[src/rtl/xor_cipher_pkg.sv]
// Shared constants, state encoding and keystream step for the 19-bit XOR cipher path.
package xor_cipher_pkg;

  localparam int          WORD_W    = 19;
  localparam logic [18:0] KEY_SEED  = 19'h1A2B3;
  // Feedback taps at bits 18, 17, 16, 13.
  localparam logic [18:0] LFSR_TAPS = 19'h72000;

  typedef enum logic {IDLE, ACTIVE} state_e;

  function automatic logic [18:0] next_key(input logic [18:0] k);
    return {k[17:0], ^(k & LFSR_TAPS)};
  endfunction

endpackage

[src/rtl/keystream_lfsr.sv]
// 19-bit Fibonacci keystream generator; load wins over step. Shared with the encryptor.
module keystream_lfsr
  import xor_cipher_pkg::*;
#(
  parameter logic [18:0] SEED = KEY_SEED
) (
  input  logic        clk,
  input  logic        rst,
  input  logic        load,
  input  logic        step,
  output logic [18:0] key
);

  logic [18:0] key_q, key_d;

  always_comb begin
    key_d = key_q;
    if (load)      key_d = SEED;
    else if (step) key_d = next_key(key_q);
  end

  always_ff @(posedge clk or posedge rst) begin
    if (rst) key_q <= SEED;
    else     key_q <= key_d;
  end

  assign key = key_q;

endmodule

[src/rtl/xor_stream_decrypt.sv]
// Stream decryptor: ciphertext XOR rolling LFSR keystream, one output register, full throughput.
// Optional in-band parity check enabled by defining XOR_STREAM_PARITY_EN.
module xor_stream_decrypt #(
  parameter int          WORD_W    = xor_cipher_pkg::WORD_W,
  parameter logic [18:0] KEY_SEED  = xor_cipher_pkg::KEY_SEED,
  parameter int          FRAME_LEN = 16
) (
  input  logic              clk,
  input  logic              rst,
  input  logic              start,
  input  logic              in_valid,
  output logic              in_ready,
  input  logic [WORD_W-1:0] in_data,
  output logic              out_valid,
  input  logic              out_ready,
  output logic [WORD_W-1:0] out_data,
  output logic              out_last,
  output logic              busy
`ifdef XOR_STREAM_PARITY_EN
  ,
  input  logic              in_parity,
  output logic              parity_err
`endif
);

  import xor_cipher_pkg::*;

  state_e            state_q, state_d;
  logic [15:0]       cnt_q, cnt_d;
  logic              ov_q, ov_d;
  logic              ol_q, ol_d;
  logic [WORD_W-1:0] od_q, od_d;
  logic [18:0]       key;
  logic              accept, last_word;

  assign in_ready  = (state_q == ACTIVE) && (!ov_q || out_ready);
  assign accept    = in_valid && in_ready;
  assign last_word = (cnt_q == 16'(FRAME_LEN - 1));

  keystream_lfsr #(.SEED(KEY_SEED)) u_lfsr (
    .clk  (clk),
    .rst  (rst),
    .load (start),
    .step (accept),
    .key  (key)
  );

  // start restarts the frame even if a word is accepted in the same cycle.
  always_comb begin
    state_d = state_q;
    cnt_d   = cnt_q;
    case (state_q)
      IDLE: begin
        if (start) begin
          state_d = ACTIVE;
          cnt_d   = '0;
        end
      end
      ACTIVE: begin
        if (start) begin
          cnt_d = '0;
        end else if (accept) begin
          if (last_word) begin
            state_d = IDLE;
            cnt_d   = '0;
          end else begin
            cnt_d = cnt_q + 16'd1;
          end
        end
      end
      default: state_d = IDLE;
    endcase
  end

  always_comb begin
    ov_d = ov_q;
    od_d = od_q;
    ol_d = ol_q;
    if (accept) begin
      ov_d = 1'b1;
      od_d = in_data ^ key;
      ol_d = last_word;
    end else if (out_ready) begin
      ov_d = 1'b0;
      ol_d = 1'b0;
    end
  end

  always_ff @(posedge clk or posedge rst) begin
    if (rst) begin
      state_q <= IDLE;
      cnt_q   <= '0;
      ov_q    <= 1'b0;
      od_q    <= '0;
      ol_q    <= 1'b0;
    end else begin
      state_q <= state_d;
      cnt_q   <= cnt_d;
      ov_q    <= ov_d;
      od_q    <= od_d;
      ol_q    <= ol_d;
    end
  end

  assign out_valid = ov_q;
  assign out_data  = od_q;
  assign out_last  = ol_q;
  assign busy      = (state_q == ACTIVE);

`ifdef XOR_STREAM_PARITY_EN
  logic perr_q, perr_d;

  always_comb begin
    perr_d = perr_q;
    if (start)                                  perr_d = 1'b0;
    else if (accept && (in_parity != ^in_data)) perr_d = 1'b1;
  end

  always_ff @(posedge clk or posedge rst) begin
    if (rst) perr_q <= 1'b0;
    else     perr_q <= perr_d;
  end

  assign parity_err = perr_q;
`endif

endmodule

[config.mk]
export PLATFORM = asap7
export DESIGN_NAME = xor_stream_decrypt
export DESIGN_NICKNAME = d
export VERILOG_FILES = /design/src/rtl/xor_cipher_pkg.sv /design/src/rtl/keystream_lfsr.sv /design/src/rtl/xor_stream_decrypt.sv
export SDC_FILE = /design/constraint.sdc
export NUM_CORES = 1
export LEC_CHECK = 0
export BUFFER_PORTS_ARGS = -buffer_cell BUFx2_ASAP7_75t_R
export CORE_UTILIZATION = 35
export CORNER = TC
export DETAILED_ROUTE_END_ITERATION = 8
export SYNTH_ARGS = -nofsm -noshare
export SYNTH_HDL_FRONTEND = slang
export SYNTH_SLANG_ARGS = --single-unit
[constraint.sdc]
# times in ps, capacitances in fF
create_clock -name clk -period 400 [get_ports clk]
set_clock_uncertainty 10 [all_clocks]
set_input_delay 40 -clock clk [delete_from_list [all_inputs] [get_ports clk]]
set_output_delay 40 -clock clk [all_outputs]
set_load 2 [all_outputs]
== Yosys cells after proc, flatten, opt, wreduce, memory -nomap -nowiden ==
Index checks and enable logic that the tools add are counted.
Cells by class
  add/subtract/negate cells: 1
  equal/unequal tests: 3
  mux-type cells: 15
  bitwise gates (word level): 2
  reductions and logical operators: 8
Operators by type and width (number)
  $mux W16: 4
  $mux W19: 2
  $pmux W16 S2: 1
  $reduce_xor A19 Y1: 1
  $xor A19 B19 Y19: 1
  $add A16 B1 Y16 const B: 1
  $eq A16 B4 Y1 const B: 1
  $mux W1: 7
  $reduce_bool A2 Y1: 2
  $ne A3 B2 Y1 const B: 1
  $logic_and A1 B1 Y1: 2
  $ne A2 B2 Y1 const B: 1
  $pmux W1 S2: 1
  $reduce_and A2 Y1: 1
  $logic_not A1 Y1: 1
  $logic_or A1 B1 Y1: 1
  $not A1 Y1: 1
Storage, ports and cells
  register bits: 57
  input bits: 24
  output and inout bits: 23
  logic and storage cells: 35

== Logic depth before layout (Yosys ltp) ==
Gate-level depths: netlist (run 1).
  depth in word-level cells: 7
  depth in mapped cells: 6
  mapped depth without buffers: 5

== Hierarchy ==
From an unflattened synthesis (run 1), not the netlist that was laid out.
Second synthesis, totals
  cell total of the unflattened synthesis: 289
  area, all modules: 43.171 sq um
By module, submodules not included
  xor_stream_decrypt: times used 1, cells an instance 193, area an instance 29.597 sq um, seq. area each 14.405 sq um
  keystream_lfsr: times used 1, cells an instance 96, area an instance 13.574 sq um, seq. area each 7.203 sq um

== Worst setup path before layout (run 1) ==
Ideal clock, no wire load.
  path kind: reg2reg
  start point: reg cnt_q[4]
  end point: reg cnt_q[13]
  library setup time: 18.5 ps
  data arrival time: 262.3 ps
  required time: 371.5 ps
  slack: 109.2 ps
  cell stages (with the launch flop): 6
  cell sequence: DFFASRHQNx1 OR4x2 OR2x2 OR4x1 XOR2x2 AND2x4
On the way
  word-level cells in the longest chain between the ends: 5
  elaborated cells on any way between the ends: 6
RTL lines
  start: declaration: RTL line xor_stream_decrypt.sv:29  | logic [15:0] cnt_q, cnt_d;
  start signal: assignment: RTL line xor_stream_decrypt.sv:98  | cnt_q <= cnt_d;
  $add A16 B1 Y16 or $eq A16 B4 Y1 (tied branches): RTL line xor_stream_decrypt.sv:67, xor_stream_decrypt.sv:38
  $mux W16 (*): RTL line xor_stream_decrypt.sv:63  | if (last_word) begin
  $mux W16 (*): RTL line xor_stream_decrypt.sv:62  | end else if (accept) begin
  $mux W16 (*): RTL line xor_stream_decrypt.sv:60  | if (start) begin
  $pmux W16 S2 (*): RTL line xor_stream_decrypt.sv:52  | case (state_q)
Every way passes the cells marked *; elsewhere a longest branch is shown, timed or not. The select of a mux whose other input is x is not followed.
A chain may end at the register's enable or synchronous reset.

== Worst setup path after layout (run 1) ==
Ends and elaborated chain as after synthesis.

==> results.json, run 1 <==
{
  "outcome": "complete, no violations",
  "finalSetupViolCount": 0,
  "min_period_ps": 305.2,
  "crit_family": "simple AND/OR/NAND/NOR gates",
  "leakagePower_nw": 34.11,
  "pin_count": 47,
  "grt_use_total_pct": 5.528,
  "cap_violations": 0,
  "cts_sinks": 57,
  "critPathKind": "reg -> reg",
  "routed-wl-m4_um": 52,
  "rows": 40,
  "routedWlPerCell_um": 1.546,
  "synth_compound_area_share_pct": 13.73,
  "multi_input_area_sq_um": 18.60,
  "yosysSeqAreaShare_pct": 50.49,
  "ys_ff_latch": 57,
  "syn_area_sq_um": 42.79,
  "h-tree-depth": 3,
  "cts_hold_buf": 2,
  "vdd_drop_max_uv": 2839,
  "avgSynthCellArea_sq_um": 0.1523,
  "path_clk_slew_ps": 20,
  "clk_latency_ps": 60,
  "seq_area_sq_um": 21.61,
  "critical_path_required_ps": 434,
  "m2Wirelength_um": 319,
  "drt_iter0_markers": 98,
  "gp_congestion": 0.4965,
  "dr_wl_m3_um": 324,
  "arrival_ps": 339,
  "yosys-top-cells-count": "57 x DFFASRHQNx1, 35 x INVx1, 33 x NAND2x1",
  "place_ws_ps": 98.81,
  "yosysMostFrequentCell": "DFFASRHQNx1",
  "synth-adder-area-share_pct": 0,
  "yosys.area.top_type": "DFFASRHQNx1",
  "cts_tree": "done",
  "io_buffers": 46,
  "die_x_um": 13.06,
  "drc": 0,
  "grt_max_degree": 47,
  "dieArea_sq_um": 170.5,
  "final_nets": 411,
  "routed_via_density": 5.805,
  "drive_gt1_share_pct": 36.32,
  "r2r-start": "cnt_q[4]$_DFFE_PP0P_",
  "antenna_cells": 0,
  "start_util_pct": 35.97,
  "ctsResizeCount": 0,
  "ys_async_sr_fraction_pct": 100.0,
  "cp-start-kind": "register",
  "power.density_nw_per_um2": 7367,
  "cts_buffers": 9,
  "crit_path_cell_trace": "OR4x2 > OR2x2 > OR4x1 > XOR2x2 > AND2x4",
  "ant_nets": 0,
  "stdcell_count": 471,
  "die_h_um": 13.06,
  "synth.top_cell.area_share_pct": 50.49,
  "cpPeakStageDelay_ps": 81,
  "synthXorXnorAreaFrac_pct": 9.744,
  "grt_first_pass_wirelength_um": 1197,
  "rsz0062_at_grt": "false",
  "cts_buffer_depth": 2,
  "tightestPinTransition_ps": 184.5,
  "cts_root_buffer": "BUFx4",
  "routed_wl_um": 728,
  "yosys.area_share.simple_pct": 20.00,
  "yosys-top-cells-area": "DFFASRHQNx1 50%, XNOR2x2 7.9%, NAND2x1 6.7%, AO21x1 6.1%, AND2x2 4.7%",
  "area_growth_pct": 21.94,
  "slowest_stage": "DFFASRHQNx1",
  "design.core.area_sq_um": 119.0,
  "fill_cells": 609,
  "synth_warnings": 1,
  "grt_pass1_vias": 2537,
  "endpoint_kind": "register",
  "slew_viol_final": 0,
  "final_hold_viol_count": 0,
  "dp.cells": 454,
  "fmax_mhz": 3276,
  "dp_hpwl_um": 498.6,
  "crit_start": "cnt_q[4]$_DFFE_PP0P_",
  "slew_headroom_pct": 42.34,
  "critPathMaxFanout": 7,
  "vias": 2734,
  "worstHoldPathType": "in -> async",
  "synth.distinct_cells": 28,
  "first_pass_iters": 3,
  "setup_tns_ps": 0,
  "synth_comb_area_leader": "simple AND/OR/NAND/NOR gates",
  "cts_setup_buffers": 0,
  "grt-ovfl-total": 0,
  "cp_num_buf_inv": 0,
  "min_period_over_period_pct": 76.31,
  "synth_ff_type": "DFFASRHQNx1",
  "worst_slack_ps": 94.78,
  "syn_inst": 281
}
-- layout by cell type, fill, tap and decap left out --
master,count
BUFx2,48
OR4x2,4
OR4x1,3
INVx3,1
AND2x2,23
DFFASRHQNx1,57
AOI21x1,1
AO31x2,1
BUFx10,3
INVx1,34
OA211x2,12
OR3x1,9
BUFx6f,1
INVx2,1
OA31x2,1
AND5x1,1
AND3x1,8
AND4x1,2
NAND2x1,33
XNOR2x2,21
BUFx4,9
AND2x4,1
BUFx3,2
AOI22x1,1
INVx4,2
OR2x2,5
NOR2x1,3
OA21x2,2
AO21x1,30
TIEHIx1,57
OR5x1,2
OAI21x1,8
XOR2x2,5
-- power by group --
part	internal (mW)	switching, mW	total, mW
logic	0.0481	0.0440	0.0921
registers	0.143	0.00984	0.153
clock network	0.0749	0.0642	0.139
total	0.266	0.118	0.384
-- routing by layer --
layer,share of wire [%],track usage (%)
M7,0,0
M6,0,0
M5,4.4,2.533
M4,7.1,1.929
M3,45,9.773
M2,44,13.22
-- per-stage QoR --
stage / power (mW) / area, sq um / hold WS (ps) / util [%]
after detailed placement: 0.2493 / 50.26 / 55.22 / 42.24
after CTS: 0.3874 / 52.18 / 6.829 / 43.86
after floorplan: 0.2278 / 45.24 / 37.17 / -
after global routing: 0.3979 / 52.18 / 5.882 / 43.86
after global placement: 0.2487 / 50.26 / 55.28 / 42.24
final: 0.3844 / 52.18 / 3.970 / 43.86
-- cell type report --
| class | count | area share (%) |
|---|---|---|
| flip-flops and latches | 57 | 41.41 |
| multi-input cells | 176 | 35.65 |
| repair buffers | 51 | 7.320 |
| tie cells | 57 | 4.778 |
| well taps | 80 | 4.471 |
| inverters | 35 | 2.962 |
| clock buffers | 12 | 2.934 |
| clock inverters | 3 | 0.4750 |
-- registers in the layout (all words and copies together) (netlist names) --
signal	cells
out_last	1
out_data	19
busy	1
cnt_q	16
u_lfsr.key	19
out_valid	1
-- path summary, 6_finish.rpt --
path	to	slack, ps	depth (start not counted)
min in group clk	out_valid$_DFFE_PP0P_	8	3
hold / removal	out_data[6]$_DFFE_PP0P_	4	2
hold reg to reg	cnt_q[11]$_DFFE_PP0P_	54	1
setup reg to reg	cnt_q[13]$_DFFE_PP0P_	95	5
setup / recovery	cnt_q[13]$_DFFE_PP0P_	95	5
max in group asynchronous	cnt_q[11]$_DFFE_PP0P_	264	3
-- logic make-up (layout without fill, tap and decap cells) --
kind of cell,after synthesis,count (layout)
AND/OR/NAND/NOR,94,94
flip-flops,57,57
AO/OA/AOI/OAI,56,56
buffers and inverters,47,101
XOR/XNOR,26,26
other,1,57
No activity file was read; power rests on OpenSTA's default activity.
==> inputs of run 2 (changes only) <==
- clock period: 400 -> 260 ps (I/O delays scaled with it)
==> run 2 against run 1 <==
Flip-flop and latch count stayed put. Combinational power is 76% higher. Largest cell class unchanged. Non-clock buffer count is 57 higher. Die area stayed put. The run now ends with setup timing unresolved. Cell count is 12% higher. Largest power group unchanged. Global-route usage is 0.55 points higher. Critical path depth stayed put. Wire length is 12% higher. Design area is 10% higher. Via count is 9.5% higher. Clock-buffer cell count is 3 higher. Register-to-register slack worse by 100 ps.
==> results.json, run 2 (synthesis results as in run 1) <==
{
  "die_x_um": 13.06,
  "cts_sinks": 57,
  "leakagePower_nw": 42.42,
  "routed_via_density": 5.660,
  "area_growth_pct": 34.31,
  "cap_violations": 0,
  "fill_cells": 657,
  "design.core.area_sq_um": 119.0,
  "routed_wl_um": 812,
  "rows": 40,
  "grt-ovfl-total": 0,
  "postPlaceCellArea_sq_um": 52.91,
  "p_comb_share_pct": 26.4,
  "rrSetupSlack_ps": -9,
  "utilization_pct": 48.31,
  "fmax_mhz": 3715,
  "whs_path_depth": 3,
  "drt_iter0_markers": 123,
  "slew_headroom_pct": 52.74,
  "cpPeakStageDelay_ps": 62,
  "dieArea_sq_um": 170.5,
  "sw_frac_of_total_pct": 29.28,
  "cts_buffers": 9,
  "layout_commonest_cell": "BUFx2",
  "h-tree-depth": 3,
  "whs_endpoint": "busy$_DFF_PP0_",
  "cp-start-kind": "register",
  "min_period_ps": 269.2,
  "start_util_pct": 35.97,
  "vdd_drop_max_uv": 5055,
  "clk_latency_ps": 60,
  "path_clk_slew_ps": 19,
  "grt_use_total_pct": 6.082,
  "grt_first_pass_wirelength_um": 1316,
  "dp_hpwl_um": 548,
  "seq_power_share_pct": 38.3,
  "clock_power_share_pct": 35.4,
  "seq_area_sq_um": 21.61,
  "gp_congestion": 0.5002,
  "p_total_mw": 0.6136,
  "tightestPinTransition_ps": 151.2,
  "p_int_mw": 0.4339,
  "cts_buffer_depth": 2,
  "cts_tree": "done",
  "switchingPower_mw": 0.1796,
  "drive_gt1_share_pct": 45.21,
  "final_cell_mix": "73 x BUFx2, 57 x DFFASRHQNx1, 57 x TIEHIx1, 33 x INVx1, 32 x NAND2x1",
  "violations": "setup timing",
  "io_buffers": 46,
  "rsz0062_at_grt": "true",
  "ant_nets": 0,
  "arrival_ps": 303,
  "pin_count": 47,
  "critPathKind": "reg -> reg",
  "die_h_um": 13.06,
  "worstHoldPathType": "in -> reg",
  "critPathMaxFanout": 5,
  "final_nets": 468,
  "power.density_nw_per_um2": 10680,
  "crit_path_cell_trace": "OR4x2 > OR2x2 > OR4x1 > XOR2x2 > AND2x4",
  "min_period_over_period_pct": 103.5,
  "finalSetupViolCount": 3,
  "cts_root_buffer": "BUFx4",
  "first_pass_iters": 3,
  "drc": 0,
  "endpoint_kind": "register",
  "r2r-start": "cnt_q[0]$_DFFE_PP0P_",
  "slowest_stage": "DFFASRHQNx1",
  "grt_pass1_vias": 2926,
  "slew_viol_final": 0,
  "grt_max_degree": 47,
  "outcome": "finished, violations left",
  "critical_path_required_ps": 293,
  "r2r_end": "cnt_q[13]$_DFFE_PP0P_",
  "routedWlPerCell_um": 1.535,
  "vias": 2994,
  "multi_input_area_sq_um": 18.76,
  "worst_slack_ps": -9.156,
  "reg2reg_depth": 5,
  "fin_area_sq_um": 57.47,
  "hp-start": "start",
  "final_hold_viol_count": 0,
  "antenna_cells": 0
}
==> run 2: cell types whose count changed in the layout (fill, tap and decap cells not counted), sizes merged <==
cell and change:
BUF +60, INV -2
==> run 2: layer usage <==
layer | share of wire (%) | vias up | wire (um) | GRT usage (%)
M6 | 0 | 0 | 0 | 0
M7 | 0 | - | 0 | 0
M2 | 42 | 1660 | 337 | 14.25
M5 | 3.8 | 0 | 31 | 2.828
M3 | 46 | 118 | 375 | 10.96
M4 | 8.1 | 34 | 66 | 2.143
M1 | - | 1182 | - | -
==> run 2: area by class of cell <==
| type | count | share of cell area [%] |
|---|---|---|
| Inverter | 35 | 2.714 |
| Clock inverter | 1 | 0.1268 |
| Timing Repair Buffer | 108 | 15.40 |
| Clock buffer | 15 | 3.120 |
| Tap cell | 80 | 4.059 |
| Multi-Input combinational cell | 176 | 32.65 |
| Tie cell | 57 | 4.338 |
| Sequential cell | 57 | 37.60 |
==> run 2: worst max-delay path by stage <==
stage                            endpoint            startpoint  slack, ps  cells after the start
floorplan           cnt_q[13]$_DFFE_PP0P_  cnt_q[4]$_DFFE_PP0P_        -31                      5
global placement    cnt_q[13]$_DFFE_PP0P_  cnt_q[3]$_DFFE_PP0P_         -9                      5
detailed placement  cnt_q[13]$_DFFE_PP0P_  cnt_q[3]$_DFFE_PP0P_        -12                      5
CTS                 cnt_q[13]$_DFFE_PP0P_  cnt_q[0]$_DFFE_PP0P_         -8                      5
global route        cnt_q[13]$_DFFE_PP0P_  cnt_q[0]$_DFFE_PP0P_        -13                      5
finish              cnt_q[13]$_DFFE_PP0P_  cnt_q[0]$_DFFE_PP0P_         -9                      5
==> run 2: worst max-delay path: cells and delay by family, from the launching register on <==
family                    cells  cell delay (ps)
DFF                           1               62
xor gates and xnor gates      1               37
and+or+nand+nor               4              142
==> run 2: power by group through the flow <==
| stage | sequential, mW | clock (mW) | combinational (mW) |
|---|---|---|---|
| after detailed placement | 0.240 | 0 | 0.151 |
| after global routing | 0.236 | 0.230 | 0.171 |
| after CTS | 0.235 | 0.222 | 0.159 |
| final | 0.235 | 0.217 | 0.162 |
| after global placement | 0.240 | 0 | 0.150 |
| after floorplan | 0.240 | 0 | 0.111 |
==> run 2: what timing repair did <==
item	CTS	global route
hold buffers	24	1
cloned	0	2
pin swaps	6	6
resized for setup	4	5
setup buffers	2	1
endpoints found under the setup margin	4	13
endpoints found under the hold margin	39	1
==> run 2: metrics by stage <==
step                      worst slack (ps)  hold WS [ps]  cells  TNS [ps]
after CTS                           -7.988        0.2016    525    -8.652
after floorplan                     -30.83         23.17    337    -49.92
after global routing                -12.94         2.228    529    -63.03
final                               -9.156         4.187    529    -9.746
after detailed placement            -12.16         43.38    483    -13.38
after global placement              -8.668         43.23    483    -8.668
==> inputs of run 3 (changes only) <==
- CAP_MARGIN: unset -> 20
- CELL_PAD_IN_SITES_DETAIL_PLACEMENT: unset -> 1
- CELL_PAD_IN_SITES_GLOBAL_PLACEMENT: unset -> 2
- PLACE_DENSITY_LB_ADDON: unset -> 0.1
==> run 3 against run 2 <==
Clock power is 15% lower. Flip-flop and latch count stayed put. Worst setup slack worse by 1.6 ps. Cell count is 2.3% higher. First-iteration DRC count is 50% lower. Hold slack better by 7.9 ps. Power is 4.5% lower. Via count is 2.2% higher. The flow still finishes with violations (setup timing). Maximum frequency is 0.60% lower. Global-route usage is 0.64 points higher. Sequential share of layout area is 0.66 points lower.
==> results.json, run 3 (synthesis results as in run 1) <==
{
  "critPathKind": "reg -> reg",
  "fin_area_sq_um": 58.50,
  "pin_count": 47,
  "tightestPinTransition_ps": 71.52,
  "critPathMaxFanout": 5,
  "arrival_ps": 303,
  "r2r-start": "cnt_q[2]$_DFFE_PP0P_",
  "grt_first_pass_wirelength_um": 1444,
  "worstHoldPathType": "in -> async",
  "crit_path_cell_trace": "OR4x2 > OR2x2 > OR4x1 > XOR2x2 > AND2x4",
  "dieArea_sq_um": 170.5,
  "power.density_nw_per_um2": 10020,
  "clk_latency_ps": 60,
  "violations": "setup timing",
  "grt-ovfl-total": 0,
  "endpoint_kind": "register",
  "fmax_mhz": 3693,
  "r2r_end": "cnt_q[13]$_DFFE_PP0P_",
  "min_period_ps": 270.8,
  "slew_viol_final": 0,
  "rows": 40,
  "critical_path_required_ps": 292,
  "cap_violations": 0,
  "rsz0062_at_grt": "true",
  "cts_buffers": 9,
  "cts_sinks": 57,
  "ant_nets": 0,
  "slew_headroom_pct": 77.65,
  "slowest_stage": "DFFASRHQNx1",
  "design.core.area_sq_um": 119.0,
  "utilization_pct": 49.17,
  "dr_wl_m3_um": 411,
  "outcome": "finished, violations left",
  "vias": 3060,
  "final_cell_mix": "78 x BUFx2, 57 x DFFASRHQNx1, 57 x TIEHIx1, 38 x BUFx3, 33 x INVx1",
  "min_period_over_period_pct": 104.1,
  "h-tree-depth": 3,
  "final_hold_viol_count": 0,
  "drt_iter0_markers": 61,
  "final_nets": 482,
  "crit_end": "cnt_q[13]$_DFFE_PP0P_",
  "dp_hpwl_um": 610,
  "cts_root_buffer": "BUFx4",
  "reg2reg_depth": 5,
  "grt_pass1_vias": 3057,
  "fill_cells": 812,
  "cts_tree": "done",
  "routedWlPerCell_um": 1.638,
  "top_layer": "M5",
  "routed-wl-m4_um": 67,
  "cpPeakStageDelay_ps": 63,
  "die_x_um": 13.06,
  "grt_max_degree": 25,
  "finalSetupViolCount": 2,
  "routed_wl_um": 886,
  "worst_slack_ps": -10.78,
  "crit_start": "cnt_q[2]$_DFFE_PP0P_",
  "first_pass_iters": 3,
  "layout_commonest_cell": "BUFx2",
  "rrSetupSlack_ps": -11,
  "die_h_um": 13.06,
  "start_util_pct": 35.97,
  "antenna_cells": 0,
  "postPlaceCellArea_sq_um": 53.41,
  "routed_via_density": 5.656,
  "path_clk_slew_ps": 18,
  "vdd_drop_max_uv": 4153,
  "area_growth_pct": 36.70,
  "drc": 0,
  "cp-start-kind": "register",
  "grt_use_total_pct": 6.724,
  "io_buffers": 46,
  "cts_buffer_depth": 2,
  "gp_congestion": 0.5335,
  "drive_gt1_share_pct": 46.42,
  "m2Wirelength_um": 383,
  "leakagePower_nw": 44.15
}
## run 3: layer usage
| layer | vias up | global-route usage, % |
|---|---|---|
| M7 | - | 0 |
| M6 | 0 | 0 |
| M1 | 1208 | - |
| M3 | 107 | 12.70 |
| M5 | 0 | 2.213 |
| M2 | 1724 | 15.80 |
| M4 | 21 | 2.429 |
## run 3: worst min-delay path by stage
stage	from	to	slack, ps	cells after the start
2_1_floorplan	in_valid	out_valid$_DFFE_PP0P_	23	1
3_3_place_gp	rst	u_lfsr.key[2]$_DFFE_PP0P_	31	2
3_5_place_dp	rst	u_lfsr.key[2]$_DFFE_PP0P_	31	2
4_1_cts	in_data[14]	out_data[14]$_DFFE_PP0P_	0.04	3
5_1_grt	out_ready	out_last$_DFFE_PP0P_	10	5
6_report	rst	u_lfsr.key[1]$_DFFE_PP1P_	12	5
## run 3: report_power, final
part	leakage, nW	switching (mW)	internal [mW]	total [mW]
sequential	9.46	0.0144	0.221	0.235
combinational	32.9	0.0748	0.0911	0.166
clock	1.76	0.0861	0.0986	0.185
## run 3: stage by stage
step           total power, mW  setup slack [ps]  hold WS [ps]  setup TNS (ps)  instances
5_1_grt                 0.6088            -17.38         9.892          -71.12        541
2_1_floorplan           0.3503            -30.83         23.17          -49.92        337
3_5_place_dp            0.3938            -13.41         31.02          -49.84        488
6_report                0.5859            -10.78         12.05          -17.91        541
4_1_cts                 0.5869            -11.35       0.04134          -24.25        531
3_3_place_gp            0.3923            -8.536         31.00          -23.71        488
## run 3: repair_timing
action                     4_1_cts  5_1_grt
hold endpoints to repair        29        3
pin swaps                        8        6
hold buffers                    26        3
gates cloned                     1        1
gates resized for setup          4        8
setup endpoints to repair       16       29
setup buffers                    2        6
## run 3: worst max-delay path: cells and delay by family, from the launching register on
kind / cells / cell delay (ps)
DFF: 1 / 63
xor gates and xnor gates: 1 / 37
and+or+nand+nor: 4 / 142
## run 3: area by class of cell
type                            instances  area [sq um]  area share [%]
Inverter                               35         1.560           2.667
Tap cell                               80         2.333           3.988
Timing Repair Buffer                  122         10.15           17.35
Sequential cell                        57         21.61           36.94
Multi-Input combinational cell        176         18.87           32.25
Tie cell                               57         2.493           4.262
Clock buffer                           14         1.487           2.542
